### src/rtl/mem_access_stage_if.sv
// Bundle of EX/MEM inputs, dmemory bus and MEM/WB outputs around the memory stage.
// master is the stage itself; slave is the pipeline/dmemory side that talks to it.
interface mem_access_stage_if;
    logic        ex_valid;
    logic        ex_is_load;
    logic        ex_is_store;
    logic [2:0]  ex_funct3;
    logic [31:0] ex_addr;
    logic [31:0] ex_store_data;
    logic [31:0] ex_result;
    logic [4:0]  ex_rd;
    logic        ex_reg_en;

    logic        mem_stall;

    logic [31:0] dmem_address;
    logic        dmem_read_write;
    logic [31:0] dmem_data_in;
    logic [1:0]  dmem_access_size;
    logic [31:0] dmem_data_out;

    logic        wb_valid;
    logic [4:0]  wb_rd;
    logic        wb_reg_en;
    logic [31:0] wb_data;
    logic        wb_fault;

    modport master (
        input  ex_valid, ex_is_load, ex_is_store, ex_funct3, ex_addr,
               ex_store_data, ex_result, ex_rd, ex_reg_en, dmem_data_out,
        output mem_stall, dmem_address, dmem_read_write, dmem_data_in,
               dmem_access_size, wb_valid, wb_rd, wb_reg_en, wb_data, wb_fault
    );

    modport slave (
        output ex_valid, ex_is_load, ex_is_store, ex_funct3, ex_addr,
               ex_store_data, ex_result, ex_rd, ex_reg_en, dmem_data_out,
        input  mem_stall, dmem_address, dmem_read_write, dmem_data_in,
               dmem_access_size, wb_valid, wb_rd, wb_reg_en, wb_data, wb_fault
    );
endinterface

### src/rtl/mem_access_stage.sv
// RISC-V memory stage: drives dmemory, extends load data, performs SB/SH as a
// two-cycle read-modify-write, range-checks every access and registers MEM/WB.
module mem_access_stage #(
    parameter logic [31:0] DMEM_BASE  = 32'h0100_0000,
    parameter int unsigned DMEM_BYTES = 1048576
) (
    input  logic                clock,
    input  logic                reset,
    mem_access_stage_if.master  bus
);

    typedef enum logic {
        IDLE   = 1'b0,
        RMW_WR = 1'b1
    } state_e;

    localparam logic [32:0] LO_LIMIT = {1'b0, DMEM_BASE};
    localparam logic [32:0] HI_LIMIT = {1'b0, DMEM_BASE} + 33'(DMEM_BYTES);

    state_e      state_q, state_d;
    logic [31:0] merge_q, merge_d;
    logic [31:0] addr_q, addr_d;
    logic [4:0]  rd_q, rd_d;
    logic [1:0]  size_q, size_d;

    logic        wb_valid_q, wb_valid_d;
    logic [4:0]  wb_rd_q, wb_rd_d;
    logic        wb_reg_en_q, wb_reg_en_d;
    logic [31:0] wb_data_q, wb_data_d;
    logic        wb_fault_q, wb_fault_d;

    logic [32:0] size_bytes;
    logic [32:0] addr_ext;
    logic        in_range;
    logic        is_mem;
    logic        illegal_f3;
    logic        fault;
    logic [31:0] load_data;

    // Access decode: size, range check, funct3 legality and load extraction.
    always_comb begin
        unique case (bus.ex_funct3[1:0])
            2'b00:   size_bytes = 33'd1;
            2'b01:   size_bytes = 33'd2;
            default: size_bytes = 33'd4;
        endcase

        addr_ext = {1'b0, bus.ex_addr};
        // Carry bit keeps accesses near 2^32 from wrapping back into range.
        in_range = (addr_ext >= LO_LIMIT) && ((addr_ext + size_bytes) <= HI_LIMIT);

        is_mem     = bus.ex_is_load | bus.ex_is_store;
        illegal_f3 = (bus.ex_is_load  && !(bus.ex_funct3 inside {3'b000, 3'b001, 3'b010, 3'b100, 3'b101}))
                   | (bus.ex_is_store && !(bus.ex_funct3 inside {3'b000, 3'b001, 3'b010}));
        fault      = bus.ex_valid & is_mem
                   & (!in_range | illegal_f3 | (bus.ex_is_load & bus.ex_is_store));

        unique case (bus.ex_funct3)
            3'b000:  load_data = {{24{bus.dmem_data_out[7]}},  bus.dmem_data_out[7:0]};
            3'b100:  load_data = {24'b0,                       bus.dmem_data_out[7:0]};
            3'b001:  load_data = {{16{bus.dmem_data_out[15]}}, bus.dmem_data_out[15:0]};
            3'b101:  load_data = {16'b0,                       bus.dmem_data_out[15:0]};
            default: load_data = bus.dmem_data_out;
        endcase
    end

    // NOTE: every output of this block gets a default first, so no path leaves
    // a signal unassigned and no latch is inferred.
    always_comb begin
        state_d     = state_q;
        merge_d     = merge_q;
        addr_d      = addr_q;
        rd_d        = rd_q;
        size_d      = size_q;

        wb_valid_d  = 1'b0;
        wb_rd_d     = 5'd0;
        wb_reg_en_d = 1'b0;
        wb_data_d   = 32'd0;
        wb_fault_d  = 1'b0;

        bus.mem_stall        = 1'b0;
        bus.dmem_address     = bus.ex_addr;
        bus.dmem_read_write  = 1'b0;
        bus.dmem_data_in     = bus.ex_store_data;
        bus.dmem_access_size = bus.ex_funct3[1:0];

        unique case (state_q)
            IDLE: begin
                if (bus.ex_valid) begin
                    wb_valid_d = 1'b1;
                    wb_rd_d    = bus.ex_rd;
                    if (!is_mem) begin
                        wb_reg_en_d = bus.ex_reg_en;
                        wb_data_d   = bus.ex_result;
                    end else if (fault) begin
                        wb_fault_d  = 1'b1;
                        wb_reg_en_d = bus.ex_reg_en & bus.ex_is_load;
                    end else if (bus.ex_is_load) begin
                        wb_reg_en_d = bus.ex_reg_en;
                        wb_data_d   = load_data;
                    end else if (bus.ex_funct3[1:0] == 2'b10) begin
                        bus.dmem_read_write = 1'b1;
                    end else begin
                        // Sub-word store: read the surrounding word now, write the merge next cycle.
                        bus.mem_stall = 1'b1;
                        wb_valid_d    = 1'b0;
                        wb_rd_d       = 5'd0;
                        merge_d       = bus.ex_funct3[0]
                                      ? {bus.dmem_data_out[31:16], bus.ex_store_data[15:0]}
                                      : {bus.dmem_data_out[31:8],  bus.ex_store_data[7:0]};
                        addr_d        = bus.ex_addr;
                        rd_d          = bus.ex_rd;
                        size_d        = bus.ex_funct3[1:0];
                        state_d       = RMW_WR;
                    end
                end
            end
            RMW_WR: begin
                bus.dmem_address     = addr_q;
                bus.dmem_read_write  = 1'b1;
                bus.dmem_data_in     = merge_q;
                bus.dmem_access_size = size_q;
                wb_valid_d           = 1'b1;
                wb_rd_d              = rd_q;
                state_d              = IDLE;
            end
            default: state_d = IDLE;
        endcase
    end

    // NOTE: sequential state uses non-blocking assignments so all flops update
    // together from values sampled before the edge.
    always_ff @(posedge clock or negedge reset) begin
        if (!reset) begin
            state_q     <= IDLE;
            merge_q     <= 32'd0;
            addr_q      <= 32'd0;
            rd_q        <= 5'd0;
            size_q      <= 2'd0;
            wb_valid_q  <= 1'b0;
            wb_rd_q     <= 5'd0;
            wb_reg_en_q <= 1'b0;
            wb_data_q   <= 32'd0;
            wb_fault_q  <= 1'b0;
        end else begin
            state_q     <= state_d;
            merge_q     <= merge_d;
            addr_q      <= addr_d;
            rd_q        <= rd_d;
            size_q      <= size_d;
            wb_valid_q  <= wb_valid_d;
            wb_rd_q     <= wb_rd_d;
            wb_reg_en_q <= wb_reg_en_d;
            wb_data_q   <= wb_data_d;
            wb_fault_q  <= wb_fault_d;
        end
    end

    assign bus.wb_valid  = wb_valid_q;
    assign bus.wb_rd     = wb_rd_q;
    assign bus.wb_reg_en = wb_reg_en_q;
    assign bus.wb_data   = wb_data_q;
    assign bus.wb_fault  = wb_fault_q;

endmodule

### src/flat_wrapper.sv
// flat-port wrapper written by rule: the top's interface ports become plain ports
module mem_access_stage_flat 
#(
    parameter logic [31:0] DMEM_BASE  = 32'h0100_0000,
    parameter int unsigned DMEM_BYTES = 1048576
)
  (clock, reset, bus_ex_valid, bus_ex_is_load, bus_ex_is_store, bus_ex_funct3, bus_ex_addr, bus_ex_store_data, bus_ex_result, bus_ex_rd, bus_ex_reg_en, bus_dmem_data_out, bus_mem_stall, bus_dmem_address, bus_dmem_read_write, bus_dmem_data_in, bus_dmem_access_size, bus_wb_valid, bus_wb_rd, bus_wb_reg_en, bus_wb_data, bus_wb_fault);
  mem_access_stage_if bus_i ();
  input  logic clock;
  input  logic reset;
  input wire logic [$bits(bus_i.ex_valid)-1:0] bus_ex_valid;
  input wire logic [$bits(bus_i.ex_is_load)-1:0] bus_ex_is_load;
  input wire logic [$bits(bus_i.ex_is_store)-1:0] bus_ex_is_store;
  input wire logic [$bits(bus_i.ex_funct3)-1:0] bus_ex_funct3;
  input wire logic [$bits(bus_i.ex_addr)-1:0] bus_ex_addr;
  input wire logic [$bits(bus_i.ex_store_data)-1:0] bus_ex_store_data;
  input wire logic [$bits(bus_i.ex_result)-1:0] bus_ex_result;
  input wire logic [$bits(bus_i.ex_rd)-1:0] bus_ex_rd;
  input wire logic [$bits(bus_i.ex_reg_en)-1:0] bus_ex_reg_en;
  input wire logic [$bits(bus_i.dmem_data_out)-1:0] bus_dmem_data_out;
  output wire logic [$bits(bus_i.mem_stall)-1:0] bus_mem_stall;
  output wire logic [$bits(bus_i.dmem_address)-1:0] bus_dmem_address;
  output wire logic [$bits(bus_i.dmem_read_write)-1:0] bus_dmem_read_write;
  output wire logic [$bits(bus_i.dmem_data_in)-1:0] bus_dmem_data_in;
  output wire logic [$bits(bus_i.dmem_access_size)-1:0] bus_dmem_access_size;
  output wire logic [$bits(bus_i.wb_valid)-1:0] bus_wb_valid;
  output wire logic [$bits(bus_i.wb_rd)-1:0] bus_wb_rd;
  output wire logic [$bits(bus_i.wb_reg_en)-1:0] bus_wb_reg_en;
  output wire logic [$bits(bus_i.wb_data)-1:0] bus_wb_data;
  output wire logic [$bits(bus_i.wb_fault)-1:0] bus_wb_fault;
  assign bus_i.ex_valid = bus_ex_valid;
  assign bus_i.ex_is_load = bus_ex_is_load;
  assign bus_i.ex_is_store = bus_ex_is_store;
  assign bus_i.ex_funct3 = bus_ex_funct3;
  assign bus_i.ex_addr = bus_ex_addr;
  assign bus_i.ex_store_data = bus_ex_store_data;
  assign bus_i.ex_result = bus_ex_result;
  assign bus_i.ex_rd = bus_ex_rd;
  assign bus_i.ex_reg_en = bus_ex_reg_en;
  assign bus_i.dmem_data_out = bus_dmem_data_out;
  assign bus_mem_stall = bus_i.mem_stall;
  assign bus_dmem_address = bus_i.dmem_address;
  assign bus_dmem_read_write = bus_i.dmem_read_write;
  assign bus_dmem_data_in = bus_i.dmem_data_in;
  assign bus_dmem_access_size = bus_i.dmem_access_size;
  assign bus_wb_valid = bus_i.wb_valid;
  assign bus_wb_rd = bus_i.wb_rd;
  assign bus_wb_reg_en = bus_i.wb_reg_en;
  assign bus_wb_data = bus_i.wb_data;
  assign bus_wb_fault = bus_i.wb_fault;
  mem_access_stage #(.DMEM_BASE(DMEM_BASE), .DMEM_BYTES(DMEM_BYTES)) u_core (.clock(clock), .reset(reset), .bus(bus_i));
endmodule
### config.mk
export PLATFORM = ihp-sg13g2
export DESIGN_NAME = mem_access_stage_flat
export DESIGN_NICKNAME = d
export VERILOG_FILES = /design/src/rtl/mem_access_stage_if.sv /design/src/rtl/mem_access_stage.sv /design/src/flat_wrapper.sv
export SDC_FILE = /design/constraint.sdc
export NUM_CORES = 1
export LEC_CHECK = 0
export BUFFER_PORTS_ARGS = -buffer_cell sg13g2_buf_2
export CORE_MARGIN = 20
export CORE_UTILIZATION = 50
export CTS_CLUSTER_SIZE = 7
export DETAILED_ROUTE_END_ITERATION = 8
export PLACE_DENSITY_LB_ADDON = 0.2
export SLEW_MARGIN = 20
export SYNTH_ARGS = -nofsm -noshare
export SYNTH_HDL_FRONTEND = slang
export SYNTH_SLANG_ARGS = --single-unit
### constraint.sdc
create_clock -name clock -period 4.2 [get_ports clock]
set_input_delay 0.63 -clock clock [delete_from_list [all_inputs] [get_ports clock]]
set_output_delay 0.63 -clock clock [all_outputs]
set_load 0.02 [all_outputs]
======== Word-level counts from Yosys, hierarchy flattened ========
Cells that the tools add are included.
operators by class
  $add $sub $neg .......................... 1
  magnitude comparators ................... 2
  eq/ne operators ......................... 6
  muxes and demuxes ....................... 44
  bitwise logic cells ..................... 12
  reductions and logical operators ........ 11
operators by type and width
  operator                number
  $mux W32                7
  $pmux W32 S4            1
  $add A32 B3 Y33         1
  $le A33 B25 Y1 const B  1
  $ge A32 B25 Y1 const B  1
  $mux W5                 5
  $mux W1                 24
  $mux W16                1
  $pmux W5 S2             1
  $eq A3 B3 Y1 const B    2
  $pmux W1 S2             3
  $pmux W3 S2             1
  $reduce_and A6 Y1       1
  $reduce_bool A5 Y1      1
  $and A1 B1 Y1           4
  $not A1 Y1              4
  $or A1 B1 Y1            4
  $eq A3 B1 Y1 const B    1
  $eq A3 B2 Y1 const B    1
  $logic_and A1 B1 Y1     3
  $logic_not A1 Y1        3
  $logic_not A3 Y1        1
  $reduce_bool A3 Y1      1
  $eq A2 B1 Y1 const B    1
  other kinds (3)         3
word-level totals
  bits in registers ....................... 112
  input port bits ......................... 142
  word-level logic and storage cells ...... 86

======== Depth between registers and ports, before layout ========
Gate-level depths: netlist of run 1.
  depth after elaboration ................. 13
  mapped depth ............................ 12
  gate-level depth less buffers ........... 8

======== Worst setup path before layout of run 1 ========
No wires, ideal clock.
  path type ............................... input -> output
  start ................................... in bus_ex_addr[4]
  end ..................................... out bus_mem_stall
  arrival ................................. 1.996 ns
  data required time ...................... 3.570 ns
  slack ................................... 1.574 ns
  stages .................................. 12
  cells stage by stage .................... buf_8 nand4_1 a21o_2 buf_8 nor3_2 mux2_1 or4_1 a21oi_2 o21ai_1 buf_8 buf_4 inv_1
on the way
  cells in the longest elaborated chain, start to end .. 11
  elaborated cells between the ends (all ways) .. 12
  those cells by class .................... add/sub: 1; order compare: 2; mux: 4; bitwise: 3; reduce/logical: 2
ends and longest elaborated chain
  element                        RTL line                source
  start: declaration             flat_wrapper.sv:15      input wire logic [$bits(bus_i.ex_addr)-1:0] bus_ex_addr;
  $add A32 B3 Y33                mem_access_stage.sv:50  in_range = (addr_ext >= LO_LIMIT) && ((addr_ext + size_bytes) <= HI_LIMIT);
  $le A33 B25 Y1                 mem_access_stage.sv:50
  $logic_and A1 B1 Y1 (*)        mem_access_stage.sv:50
  $logic_not A1 Y1 (*)           mem_access_stage.sv:56  & (!in_range | illegal_f3 | (bus.ex_is_load & bus.ex_is_store));
  $or A1 B1 Y1 (*) (2 in a row)  mem_access_stage.sv:56
  $and A1 B1 Y1 (*)              mem_access_stage.sv:56
  $mux W1 (*)                    mem_access_stage.sv:96  end else if (fault) begin
  $mux W1 (*)                    mem_access_stage.sv:93  if (!is_mem) begin
  $mux W1 (*)                    mem_access_stage.sv:90  if (bus.ex_valid) begin
  $mux W1 (*)                    mem_access_stage.sv:88  unique case (state_q)
  end: declaration               flat_wrapper.sv:21      output wire logic [$bits(bus_i.mem_stall)-1:0] bus_mem_stall;
Every way passes the cells marked *; elsewhere a longest branch is shown, timed or not.

======== Final worst setup path of run 1 ========
  start ................................... in bus_ex_addr[7]
  end ..................................... out bus_dmem_read_write
on the way
  cells in the longest elaborated chain, start to end .. 11
  elaborated cells between the ends (all ways) .. 12
  those cells by class .................... add/sub: 1; order compare: 2; mux: 4; bitwise: 3; reduce/logical: 2
ends and longest elaborated chain
  element                        RTL line                source
  $add A32 B3 Y33                mem_access_stage.sv:50
  $le A33 B25 Y1                 mem_access_stage.sv:50
  $logic_and A1 B1 Y1 (*)        mem_access_stage.sv:50
  $logic_not A1 Y1 (*)           mem_access_stage.sv:56
  $or A1 B1 Y1 (*) (2 in a row)  mem_access_stage.sv:56
  $and A1 B1 Y1 (*)              mem_access_stage.sv:56
  $mux W1 (*)                    mem_access_stage.sv:96
  $mux W1 (*)                    mem_access_stage.sv:93
  $mux W1 (*)                    mem_access_stage.sv:90
  $pmux W1 S2 (*)                mem_access_stage.sv:88
  end: declaration               flat_wrapper.sv:23      output wire logic [$bits(bus_i.dmem_read_write)-1:0] bus_dmem_read_write;
Marks and branches as above.

==> results of run 1 <==
## layout by cell type (no fill, tap or decap), drive strengths merged, types with 2 or more instances in the layout
cell type	instances
a21o	3
a21oi	29
and2	16
and4	3
buf	321
dfrbpq	112
inv	20
mux2	130
nand2	48
nand2b	2
nand3	6
nand4	6
nor2	8
nor2b	4
nor3	11
nor4	3
o21ai	51
or2	2
or3	2
or4	4
xnor2	3
## layout make-up
cell class / count / area [um2] / area share [%]
clock buffer: 17 / 749.3 / 5.653
inverter: 20 / 110.7 / 0.8349
multi-input combinational: 335 / 4251 / 32.07
sequential: 112 / 5487 / 41.39
timing repair buffer: 304 / 2658 / 20.05
## worst reg2reg max path, delay by kind of cell, from the launching register on
kind / cells / stage delay (ps)
buffers and inverters: 4 / 770
and+or+nand+nor: 3 / 620
DFF: 1 / 240
AOI/OAI and AO/OA: 1 / 50
## worst max-delay path by stage
| stage | to | from | cells after the start | slack, ps |
|---|---|---|---|---|
| floorplan | bus_mem_stall | bus_ex_addr[4] | 12 | 1570 |
| global placement | u_core.merge_q[14] | bus_ex_addr[7] | 12 | 1330 |
| detailed placement | u_core.merge_q[17] | bus_ex_addr[7] | 12 | 1240 |
| CTS | bus_dmem_read_write | bus_ex_addr[7] | 9 | 1500 |
| global route | bus_dmem_read_write | bus_ex_addr[7] | 9 | 1360 |
| finish | bus_dmem_read_write | bus_ex_addr[7] | 9 | 1480 |
## stage by stage
step	setup WS, ps	area [um2]
CTS	1498	13260
finish	1481	13260
global placement	1329	12510
global route	1362	13260
detailed placement	1237	12510
floorplan	1574	10440
## sequential cells by signal (all words and copies together) (netlist names)
register	flops
u_core.rd_q	5
u_core.bus.wb_fault	1
u_core.bus.wb_valid	1
u_core.size_q	2
u_core.bus.wb_reg_en	1
u_core.addr_q	32
u_core.state_q	1
u_core.merge_q	32
u_core.bus.wb_data	32
u_core.bus.wb_rd	5
## metal layers
metal	up-vias	wire length, um	GRT usage, %
Metal3	89	11410	15.79
Metal4	0	448	0.07990
Metal2	2143	13100	24.05
Metal5	-	0	0
Metal1	2420	-	-
## where the power goes
group | total (mW) | internal, mW | switching, mW
clock | 0.859 | 0.570 | 0.289
combinational | 0.195 | 0.0880 | 0.107
sequential | 1.46 | 1.46 | 0.00205
## kinds of logic after synthesis
| group | count (synthesis) |
|---|---|
| mux | 130 |
| simple gates | 116 |
| flops | 112 |
| compound gates | 85 |
| buf+inv | 57 |
| xor+xnor | 4 |
==> impl_summary.log, run 1 <==
[metrics] violations in the final reports: fanout limit
[metrics] fill cell instance count of the final layout: 980
[metrics] drt drc: 0
[metrics] final core utilization: 65.82%
[metrics] number of gates resized after CTS: 0
[metrics] pins over their fanout limit: 1
[metrics] worst setup path category: in -> out
[metrics] terminus of the critical flop-to-flop path: u_core.bus.wb_data[28]
[metrics] cell family contributing the most delay on the critical path: simple AND/OR/NAND/NOR gates
[metrics] portion of the post-synthesis area used by sequential elements: 52.57%
[metrics] Syn Area/Cell: 20.71 um2
[metrics] Final HPWL DP: 20990 um
[metrics] crit path capture type: output port
[metrics] clock buffer count from CTS: 17
[metrics] slowest cell on the critical path: sg13g2_nand4_1
[metrics] number of H-tree levels: 4
[metrics] Post CTS Setup Buffer Count: 0
[metrics] netlist area before placement: 0.01044 mm2
[metrics] delay of the slowest critical-path stage: 310 ps
[metrics] largest clock skew in the final design: 2.546 ps
[metrics] peak supply drop: 0.003546 V
[metrics] # nets final: 932
[metrics] area fraction in compound gates after synthesis: 7.632%
[metrics] highest net fanout along the worst path: 7
[metrics] PnR Total Power: 2.513 mW
[metrics] flip-flop and latch count after synthesis: 112
[metrics] worst path required time: 3570 ps
[metrics] top_reg_cell synth: sg13g2_dfrbpq_1
[metrics] Final Instance Count excl. Fillers: 788
[metrics] power per cell area: 189.5 mW/mm2
[metrics] Routed WL: 24960 um
[metrics] top area cells in the synthesized netlist: sg13g2_dfrbpq_1 (53%), sg13g2_mux2_1 (23%), sg13g2_o21ai_1 (4.4%)
[metrics] Leak Pwr: 524.7 nW
[metrics] routed length per placed instance: 31.67 um
[metrics] total number of yosys warnings: 1
[metrics] startpoint of the tightest hold check path: u_core.addr_q[21]
[metrics] count of pins on the block boundary: 250
[metrics] cell type with the highest occurrence count on the critical path: sg13g2_buf_2
[metrics] ratio of final minimum period to clock period: 64.74%
[metrics] beginning of the worst register-to-register path: u_core.state_q
[metrics] fin crit period: 2719 ps
[metrics] clock-pin slew reported for the worst setup and hold paths after clock tree synthesis: 30 ps
[metrics] Final Hold Violating Endpoints: 0
[metrics] reg-to-reg setup timing slack: 2390 ps
[metrics] maximum number of pins on one net before global-route repair: 17
[metrics] dominant cell by count in the synthesized netlist: sg13g2_mux2_1
[metrics] vias in the first global route: 5076
[metrics] WHS: 273.9 ps
[metrics] Inst Count DP: 771
[metrics] latest clock arrival within the worst-skew pair: 290 ps
[metrics] xor-xnor portion of the synthesized cell area: 0.5563%
[metrics] clock sink total: 112
[metrics] Tightest Pin Transition: 520.3 ps
[metrics] Die Wd: 184.5 um
[metrics] number of buffers and inverters on the critical path: 2
[metrics] TritonCTS clock tree: built
[metrics] number of instances in the synthesized netlist: 504
[metrics] overall global routing resource usage: 9.748%
[metrics] DRT antenna net count: 0
[metrics] standard-cell row count: 37
[metrics] number of hold buffers added after CTS: 0
[metrics] die span in y: 184.5 um
[metrics] final setup violation count: 0
[metrics] Layout Area Growth over Synthesis: 27.02%
[metrics] normalized max-slew margin: 79.25%
[metrics] post-synthesis simple-gate area fraction: 9.944%
[metrics] fraction of layout instances using a drive strength above 1: 34.52%
[metrics] Endpoint, Worst Hold: u_core.addr_q[21]
[metrics] count of buffers inserted at the top-level ports: 249
[metrics] dominant combinational cell family by area after synthesis: multiplexers
[metrics] First-pass DRT Iterations: 5
[metrics] fraction of synthesized cell area taken by the top area cell type: 52.57%
[metrics] unrepaired setup endpoints after global routing: false
[metrics] total nets after synthesis: 646
[metrics] library cells used by synthesis: 35
[metrics] maximum buffer depth of the clock tree: 2
[metrics] Max-Cap Viols: 0
[metrics] total congestion overflow: 0
[metrics] mux share of post-synthesis cell area: 22.60%
[metrics] cell depth of the worst hold path: 1
[metrics] Antenna diodes: 0
[metrics] count of final max-slew check failures: 0
[metrics] well-tap cell count: 0
[metrics] cell accounting for the most synthesized area: sg13g2_dfrbpq_1
[metrics] achievable frequency: 0.3678 GHz
[metrics] cell at the root of the clock tree: sg13g2_buf_8
[metrics] most common library cells after synthesis: sg13g2_mux2_1 (130), sg13g2_dfrbpq_1 (112), sg13g2_o21ai_1 (51)
[metrics] die outline area: 0.03403 mm2
[metrics] post-route setup TNS: 0 ps
[metrics] weighted congestion at the end of routability-driven global placement: 0.5672
[metrics] CP arrival: 2090 ps
[metrics] initial antenna violation count: 0
[metrics] kind of start point of the critical path: primary input
[metrics] Vias: 4652
[metrics] Iteration-0 DRC Markers: 236
[metrics] crit path cell chain: buf_2, nand4_1, nor3_2, mux2_1, or4_1, a21oi_2, nor2_1, o21ai_1, buf_2
[metrics] Via density: 5.904
[metrics] Register-to-Register Path Depth: 8
[metrics] status: complete, but fails checks
[metrics] global-route wire length before repair: 36880 um
[metrics] core box area: 0.02014 mm2
[metrics] initial core utilization: 51.82%
[metrics] Tightest Hold Check Type: reg -> reg
Note: power is estimated with default switching activity, not from simulation.
==> run 2, diff against run 1 <==
ABC_AREA = 1   (was unset)
clock period = 2.8 ns   (was 4.2 ns; I/O delays follow)
==> run 2 against run 1 <==
Effect of this change: the run still ends with fanout limit unresolved; first-iteration DRC count increased by 37%; sequential share of layout area shrank 4.1 points; cell count rose by 43%; area after synthesis rose by 11%; highest routed layer unchanged.
==> impl_summary.log, run 2 <==
[metrics] count of buffers inserted at the top-level ports: 249 (unchanged)
[metrics] global-route wire length before repair: 43620 um (was 36880 um)
[metrics] achievable frequency: 0.3815 GHz
[metrics] final core utilization: 65.82% (about the same)
[metrics] vias in the first global route: 6337 (was 5076)
[metrics] Int Power: 3.495 mW (was 2.113 mW)
[metrics] cell accounting for the most synthesized area: sg13g2_dfrbpq_1 (unchanged)
[metrics] overall global routing resource usage: 10.49% (was 9.748%)
[metrics] Tightest Hold Check Type: reg -> reg (unchanged)
[metrics] fraction of layout instances using a drive strength above 1: 25.38% (was 34.52%)
[metrics] weighted congestion at the end of routability-driven global placement: 0.5722 (was 0.5672)
[metrics] crit path cell chain: buf_2, inv_4, nand3_1, nand3_1, nand3_1, nor2_2, nand3_1, buf_4, nor3_2, nand3_1, nand2_1, nand2_1, nor2_1, nand2_1, nand2_1, nand4_1, inv_2, buf_2 (was buf_2, nand4_1, nor3_2, mux2_1, or4_1, a21oi_2, nor2_1, o21ai_1, buf_2)
[metrics] highest net fanout along the worst path: 8 (was 7)
[metrics] worst path required time: 2380 ps (was 3570 ps)
[metrics] instance area at placement: 0.01386 mm2 (was 0.01251 mm2)
[metrics] combinational share of power: 11.7% (was 7.8%)
[metrics] dominant combinational cell family by area after synthesis: simple AND/OR/NAND/NOR gates (was multiplexers)
[metrics] most common library cells after synthesis: sg13g2_nand2_1 (274), sg13g2_dfrbpq_1 (112), sg13g2_nand3_1 (75) (was sg13g2_mux2_1 (130), sg13g2_dfrbpq_1 (112), sg13g2_o21ai_1 (51))
[metrics] fill cell instance count of the final layout: 1182 (was 980)
[metrics] violations in the final reports: fanout limit (unchanged)
[metrics] CP arrival: 2200 ps (was 2090 ps)
[metrics] Metal4 WL: 791 um (was 448 um)
[metrics] die outline area: 0.03692 mm2 (was 0.03403 mm2)
[metrics] clock sink total: 112 (unchanged)
[metrics] initial antenna violation count: 0 (unchanged)
[metrics] total nets after synthesis: 952 (was 646)
[metrics] drt drc: 0 (unchanged)
[metrics] maximum number of pins on one net before global-route repair: 17 (unchanged)
[metrics] dominant cell by count in the synthesized netlist: sg13g2_nand2_1 (was sg13g2_mux2_1)
[metrics] netlist area before placement: 0.01158 mm2 (was 0.01044 mm2)
[metrics] well-tap cell count: 0 (unchanged)
[metrics] count of pins on the block boundary: 250 (unchanged)
[metrics] core box area: 0.02236 mm2 (was 0.02014 mm2)
[metrics] kind of start point of the critical path: primary input (unchanged)
[metrics] post-layout worst setup margin: 178.9 ps (was 1481 ps)
[metrics] Die Wd: 192.2 um (was 184.5 um)
[metrics] top_reg_cell synth: sg13g2_dfrbpq_1 (unchanged)
[metrics] library cells used by synthesis: 26 (was 35)
[metrics] normalized max-slew margin: 86.61% (was 79.25%)
[metrics] Syn Area/Cell: 14.29 um2 (was 20.71 um2)
[metrics] count of final max-slew check failures: 0 (unchanged)
[metrics] area of all placed cells without fillers: 0.01472 mm2 (was 0.01326 mm2)
[metrics] sequential cell fraction of total power: 58.1% (was 58.0%)
[metrics] Final Hold Violating Endpoints: 0 (unchanged)
[metrics] top area cells in the synthesized netlist: sg13g2_dfrbpq_1 (47%), sg13g2_nand2_1 (17%), sg13g2_nand3_1 (5.9%) (was sg13g2_dfrbpq_1 (53%), sg13g2_mux2_1 (23%), sg13g2_o21ai_1 (4.4%))
[metrics] Max-Cap Viols: 0 (unchanged)
[metrics] power per cell area: 291.1 mW/mm2 (was 189.5 mW/mm2)
[metrics] Leak Pwr: 559.8 nW (was 524.7 nW)
[metrics] Metal3 WL post-DR: 13140 um (was 11410 um)
[metrics] clock buffer count from CTS: 17 (unchanged)
[metrics] number of hold buffers added after CTS: 0 (unchanged)
[metrics] dpl ws: -0.3069 ps (was 1237 ps)
[metrics] Sw Pwr: 0.7886 mW (was 0.3988 mW)
[metrics] number of instances in the synthesized netlist: 810 (was 504)
[metrics] final setup violation count: 0 (unchanged)
[metrics] largest clock skew in the final design: 4.956 ps (was 2.546 ps)
[metrics] delay of the slowest critical-path stage: 190 ps (was 310 ps)
[metrics] Via density: 5.541 (was 5.904)
[metrics] flip-flop and latch count after synthesis: 112 (unchanged)
[metrics] Final HPWL DP: 24700 um (was 20990 um)
[metrics] peak supply drop: 0.004453 V (was 0.003546 V)
[metrics] Sw Share: 18.41% (was 15.87%)
[metrics] post-synthesis simple-gate area fraction: 29.00% (was 9.944%)
[metrics] portion of the post-synthesis area used by sequential elements: 47.40% (was 52.57%)
[metrics] Routed WL: 29420 um (was 24960 um)
[metrics] initial core utilization: 51.77% (was 51.82%)
[metrics] slowest cell on the critical path: sg13g2_nand4_1 (unchanged)
[metrics] total number of yosys warnings: 1 (unchanged)
[metrics] TritonCTS clock tree: built (unchanged)
[metrics] die span in y: 192.2 um (was 184.5 um)
[metrics] xor-xnor portion of the synthesized cell area: 0.5016% (was 0.5563%)
[metrics] clock power share: 30.2% (was 34.2%)
[metrics] clock-pin slew reported for the worst setup and hold paths after clock tree synthesis: 30 ps (about the same)
[metrics] crit path capture type: output port (unchanged)
[metrics] latest clock arrival within the worst-skew pair: 300 ps (was 290 ps)
[metrics] maximum buffer depth of the clock tree: 2 (unchanged)
[metrics] DRT antenna net count: 0 (unchanged)
[metrics] Layout Area Growth over Synthesis: 27.15% (was 27.02%)
[metrics] leading cell type in the layout, fill and taps excluded: sg13g2_nand2_1 (was sg13g2_buf_2)
[metrics] number of H-tree levels: 4 (unchanged)
[metrics] area fraction in compound gates after synthesis: 8.480% (was 7.632%)
[metrics] ratio of final minimum period to clock period: 93.61%
[metrics] Iteration-0 DRC Markers: 323 (was 236)
[metrics] Antenna diodes: 0 (unchanged)
[metrics] total congestion overflow: 0 (unchanged)
[metrics] # nets final: 1271 (was 932)
[metrics] First-pass DRT Iterations: 4 (was 5)
[metrics] routed length per placed instance: 26.11 um (was 31.67 um)
[metrics] most frequent cells in the layout: sg13g2_nand2_1 (274), sg13g2_buf_2 (252), sg13g2_dfrbpq_1 (112) (was sg13g2_buf_2 (249), sg13g2_mux2_1 (130), sg13g2_dfrbpq_1 (112))
[metrics] worst setup path category: in -> out (unchanged)
[metrics] mux share of post-synthesis cell area: 5.486% (was 22.60%)
[metrics] Metal2 wire length: 15490 um (was 13100 um)
[metrics] Vias: 6245 (was 4652)
[metrics] cell at the root of the clock tree: sg13g2_buf_8 (unchanged)
[metrics] PnR Total Power: 4.284 mW (was 2.513 mW)
[metrics] standard-cell row count: 39 (was 37)
[metrics] Tightest Pin Transition: 335.7 ps (was 520.3 ps)
[metrics] status: complete, but fails checks (unchanged)
[metrics] pins over their fanout limit: 1 (unchanged)
[metrics] fin crit period: 2621 ps
[metrics] fraction of synthesized cell area taken by the top area cell type: 47.40% (was 52.57%)
[metrics] cell type with the highest occurrence count on the critical path: sg13g2_nand3_1 (was sg13g2_buf_2)
## run 2: repair_timing
action,CTS,global route
setup buffers,0,11
setup endpoints to repair,0,2
hold endpoints to repair,0,0
gates resized for setup,0,4
## run 2: final cells by class
cell class,count,area [um2],area share [%]
flip-flops and latches,112,5487,37.28
inverters,74,411.9,2.798
repair buffers,352,3019,20.51
multi-input cells,572,5051,34.32
clock buffers,17,749.3,5.091
## run 2: worst paths after layout
| kind | startpoint | endpoint | slack (ps) | cells after the start |
|---|---|---|---|---|
| min in group asynchronous | reset | u_core.merge_q[7] | 370 | 1 |
| max in group asynchronous | reset | u_core.addr_q[12] | 1660 | 4 |
| worst min register to register | u_core.addr_q[20] | u_core.addr_q[20] | 270 | 2 |
| worst min-delay path | u_core.addr_q[20] | u_core.addr_q[20] | 270 | 2 |
| worst max-delay path | bus_ex_funct3[1] | bus_mem_stall | 180 | 18 |
| worst max register to register | u_core.state_q | u_core.merge_q[28] | 1270 | 8 |
## run 2: logic make-up after synthesis
kind of cell	Yosys count
AOI/OAI and AO/OA	107
and+or+nand+nor	426
buffers and inverters	126
muxes	35
DFF	112
xor gates and xnor gates	4
## run 2: per-stage QoR
stage          hold WS, ps  std cells  setup TNS [ps]
2_1_floorplan        254.5        810               0
3_3_place_gp         265.6       1099               0
3_5_place_dp         266.8       1099         -0.3069
4_1_cts              269.6       1116               0
5_1_grt              266.0       1127          -33.11
6_report             272.5       1127               0
## run 2: routing by layer
metal / part of all wire [%] / vias to the layer above / global-route usage, %
Metal1: - / 3323 / -
Metal2: 53 / 2788 / 26.31
Metal3: 45 / 134 / 16.65
Metal4: 2.7 / 0 / 0.09750
Metal5: 0 / - / 0
## run 2: critical path, delay by kind of cell
kind | cells | cell delay (ps)
AND/OR/NAND/NOR | 13 | 1280
buffers and inverters | 5 | 510
## run 2: power groups by stage
stage	sequential, mW	clock, mW	combinational (mW)
4_1_cts	2.49	1.31	0.504
3_5_place_dp	2.51	0	0.500
5_1_grt	2.50	1.37	0.558
3_3_place_gp	2.51	0	0.493
6_report	2.49	1.29	0.503
2_1_floorplan	2.50	0	0.272
==> run 3, diff against run 2 <==
BUFFER_PORTS_ARGS = unset   (was -buffer_cell sg13g2_buf_2)
DONT_BUFFER_PORTS = 1   (was unset)
==> run 3 against run 2 <==
Effect of this change: the flow still finishes with violations (fanout limit); sequential power barely moved; global-route usage fell by 0.59 points; total power fell by 3.4%; via count fell by 13%; cell count fell by 25%; critical endpoint unchanged.
==> impl_summary.log, run 3 (synthesis gave the netlist of run 2 again) <==
[metrics] combinational share of power: 7.7% (was 11.7%)
[metrics] ratio of final minimum period to clock period: 89.73% (was 93.61%)
[metrics] worst setup path category: in -> out (unchanged)
[metrics] TritonCTS clock tree: built (unchanged)
[metrics] Final Hold Violating Endpoints: 0 (unchanged)
[metrics] status: complete, but fails checks (unchanged)
[metrics] Layout Area Growth over Synthesis: 5.329% (was 27.15%)
[metrics] DRT antenna net count: 0 (unchanged)
[metrics] well-tap cell count: 0 (unchanged)
[metrics] gr busiest metal: Metal2 (unchanged)
[metrics] terminus of the critical flop-to-flop path: u_core.addr_q[19] (was u_core.merge_q[28])
[metrics] power per cell area: 339.4 mW/mm2 (was 291.1 mW/mm2)
[metrics] global-route Metal4 utilization: 0.1463% (was 0.09750%)
[metrics] fraction of layout instances using a drive strength above 1: 3.664% (was 25.38%)
[metrics] pins over their fanout limit: 1 (unchanged)
[metrics] startpoint of the tightest hold check path: bus_dmem_data_out[16] (was u_core.addr_q[20])
[metrics] weighted congestion at the end of routability-driven global placement: 0.5813 (was 0.5722)
[metrics] Max-Cap Viols: 0 (unchanged)
[metrics] count of final max-slew check failures: 0 (unchanged)
[metrics] final setup violation count: 0 (unchanged)
[metrics] count of pins on the block boundary: 250 (unchanged)
[metrics] cell at the root of the clock tree: sg13g2_buf_8 (unchanged)
[metrics] Vias: 5410 (was 6245)
[metrics] Leak Pwr: 689.9 nW (was 559.8 nW)
[metrics] maximum number of pins on one net before global-route repair: 113 (was 17)
[metrics] Iteration-0 DRC Markers: 324 (was 323)
[metrics] Sw Pwr: 0.7368 mW (was 0.7886 mW)
[metrics] violations in the final reports: fanout limit (unchanged)
[metrics] Critical Path Sink: bus_mem_stall (unchanged)
[metrics] post-route setup TNS: 0 ps (unchanged)
[metrics] highest net fanout along the worst path: 7 (was 8)
[metrics] First-pass DRT Iterations: 4 (unchanged)
[metrics] die outline area: 0.03692 mm2 (unchanged)
[metrics] Int Power: 3.401 mW (was 3.495 mW)
[metrics] core box area: 0.02236 mm2 (unchanged)
[metrics] clock-pin slew reported for the worst setup and hold paths after clock tree synthesis: 30 ps (about the same)
[metrics] Register-to-Register Path Depth: 7 (was 8)
[metrics] number of gates resized after CTS: 0 (unchanged)
[metrics] number of H-tree levels: 4 (unchanged)
[metrics] Metal3 global-route usage: 15.65% (was 16.65%)
[metrics] Via density: 6.395 (was 5.541)
[metrics] Final HPWL DP: 22920 um (was 24700 um)
[metrics] clock buffer count from CTS: 17 (unchanged)
[metrics] unrepaired setup endpoints after global routing: false
[metrics] Tightest Pin Transition: 337.2 ps (was 335.7 ps)
[metrics] kind of start point of the critical path: primary input (unchanged)
[metrics] beginning of the worst register-to-register path: u_core.state_q (unchanged)
[metrics] maximum buffer depth of the clock tree: 2 (unchanged)
[metrics] startpoint of the most critical setup path: bus_ex_funct3[1] (unchanged)
[metrics] overall global routing resource usage: 9.898% (was 10.49%)
[metrics] standard-cell row count: 39 (unchanged)
[metrics] Post CTS Setup Buffer Count: 0 (unchanged)
[metrics] total congestion overflow: 0 (unchanged)
[metrics] drt drc: 0 (unchanged)
[metrics] number of hold buffers added after CTS: 0 (unchanged)
[metrics] crit path capture type: output port (unchanged)
[metrics] initial antenna violation count: 0 (unchanged)
[metrics] Sw Share: 17.81% (was 18.41%)
[metrics] routed length per placed instance: 32.55 um (was 26.11 um)
[metrics] WHS: 216.3 ps (was 272.5 ps)
[metrics] largest clock skew in the final design: 12.80 ps (was 4.956 ps)
[metrics] count of buffers inserted at the top-level ports: 0 (was 249)
[metrics] Tightest Hold Check Type: in -> reg (was reg -> reg)
[metrics] worst path required time: 2380 ps (about the same)
[metrics] die span in y: 192.2 um (unchanged)
[metrics] Metal2 usage in global routing: 24.84% (was 26.31%)
[metrics] Die Wd: 192.2 um (unchanged)
[metrics] reg-to-reg setup timing slack: 1310 ps (was 1270 ps)
[metrics] combined area of the multi-input logic cells: 0.005031 mm2 (was 0.005051 mm2)
[metrics] sequential cell fraction of total power: 60.8% (was 58.1%)
[metrics] area taken by flip-flops and latches: 0.005487 mm2 (unchanged)
[metrics] fill cell instance count of the final layout: 1257 (was 1182)
[metrics] global-route wire length before repair: 40180 um (was 43620 um)
[metrics] clock sink total: 112 (unchanged)
[metrics] peak supply drop: 0.008379 V (was 0.004453 V)
[metrics] leading cell type in the layout, fill and taps excluded: sg13g2_nand2_1 (unchanged)
[metrics] # nets final: 990 (was 1271)
[metrics] achievable frequency: 0.3980 GHz (was 0.3815 GHz)
[metrics] latest clock arrival within the worst-skew pair: 310 ps (was 300 ps)
[metrics] CP arrival: 2090 ps (was 2200 ps)
[metrics] most frequent cells in the layout: sg13g2_nand2_1 (274), sg13g2_dfrbpq_1 (112), sg13g2_nand3_1 (75) (was sg13g2_nand2_1 (274), sg13g2_buf_2 (252), sg13g2_dfrbpq_1 (112))
[metrics] fin crit period: 2512 ps (was 2621 ps)
[metrics] normalized max-slew margin: 86.55% (was 86.61%)
[metrics] initial core utilization: 51.77% (unchanged)
[metrics] clock power share: 31.5% (was 30.2%)
[metrics] Antenna diodes: 0 (unchanged)
[metrics] vias in the first global route: 5371 (was 6337)
[metrics] Routed WL: 27540 um (was 29420 um)
-- run 3: cell types whose count changed in the layout (fill, tap and decap cells not counted) --
cell / delta
sg13g2_a21oi_1: +1
sg13g2_a21oi_2: -1
sg13g2_buf_1: -29
sg13g2_buf_2: -251
sg13g2_buf_4: -1
sg13g2_inv_2: +1
sg13g2_inv_4: -1
sg13g2_nor3_1: +2
sg13g2_nor3_2: -2
-- run 3: metrics by stage --
step           util [%]  std cells  setup slack (ps)  power, mW  cell area, um2
2_1_floorplan         -        810             404.4      2.775           11580
5_1_grt           54.53        846             44.87      4.267           12190
4_1_cts           54.53        846             290.0      4.162           12190
6_report          54.53        846             287.7      4.138           12190
3_5_place_dp      51.18        829             180.7      2.855           11440
3_3_place_gp      51.18        829             260.9      2.843           11440
-- run 3: worst min-delay path by stage --
stage	slack, ps	cells after the start	to
after global placement	270	1	u_core.addr_q[22]
after global routing	190	2	u_core.merge_q[16]
final	220	2	u_core.merge_q[16]
after detailed placement	270	1	u_core.addr_q[29]
after floorplan	250	2	u_core.addr_q[20]
after CTS	190	2	u_core.merge_q[18]
-- run 3: power by group through the flow --
stage                     clock, mW  combinational (mW)  sequential [mW]
after detailed placement          0               0.322             2.53
final                          1.30               0.321             2.51
after global placement            0               0.313             2.53
after CTS                      1.32               0.323             2.51
after floorplan                   0               0.272             2.50
after global routing           1.38               0.363             2.53
-- run 3: critical path: stages --
cell and delay (ps):
sg13g2_inv_2 30, sg13g2_nand3_1 100, sg13g2_nand3_1 110, sg13g2_nand3_1 130, sg13g2_nor2_2 100, sg13g2_nand3_1 190
sg13g2_nor3_2 190, sg13g2_nand3_1 160, sg13g2_nand2_1 70, sg13g2_nand2_1 60, sg13g2_nor2_1 60, sg13g2_nand2_1 60
sg13g2_nand2_1 50, sg13g2_nand4_1 170, sg13g2_inv_2 180
-- run 3: layer usage --
layer   vias to the layer above  wire, um
Metal5                        -         0
Metal1                     2752         -
Metal4                        0       929
Metal2                     2523     13960
Metal3                      135     12650
-- run 3: layout make-up --
| type | count | share of cell area (%) |
|---|---|---|
| flip-flops and latches | 112 | 45.00 |
| clock buffers | 17 | 6.146 |
| multi-input cells | 572 | 41.26 |
| repair buffers | 71 | 4.241 |
| inverters | 74 | 3.348 |
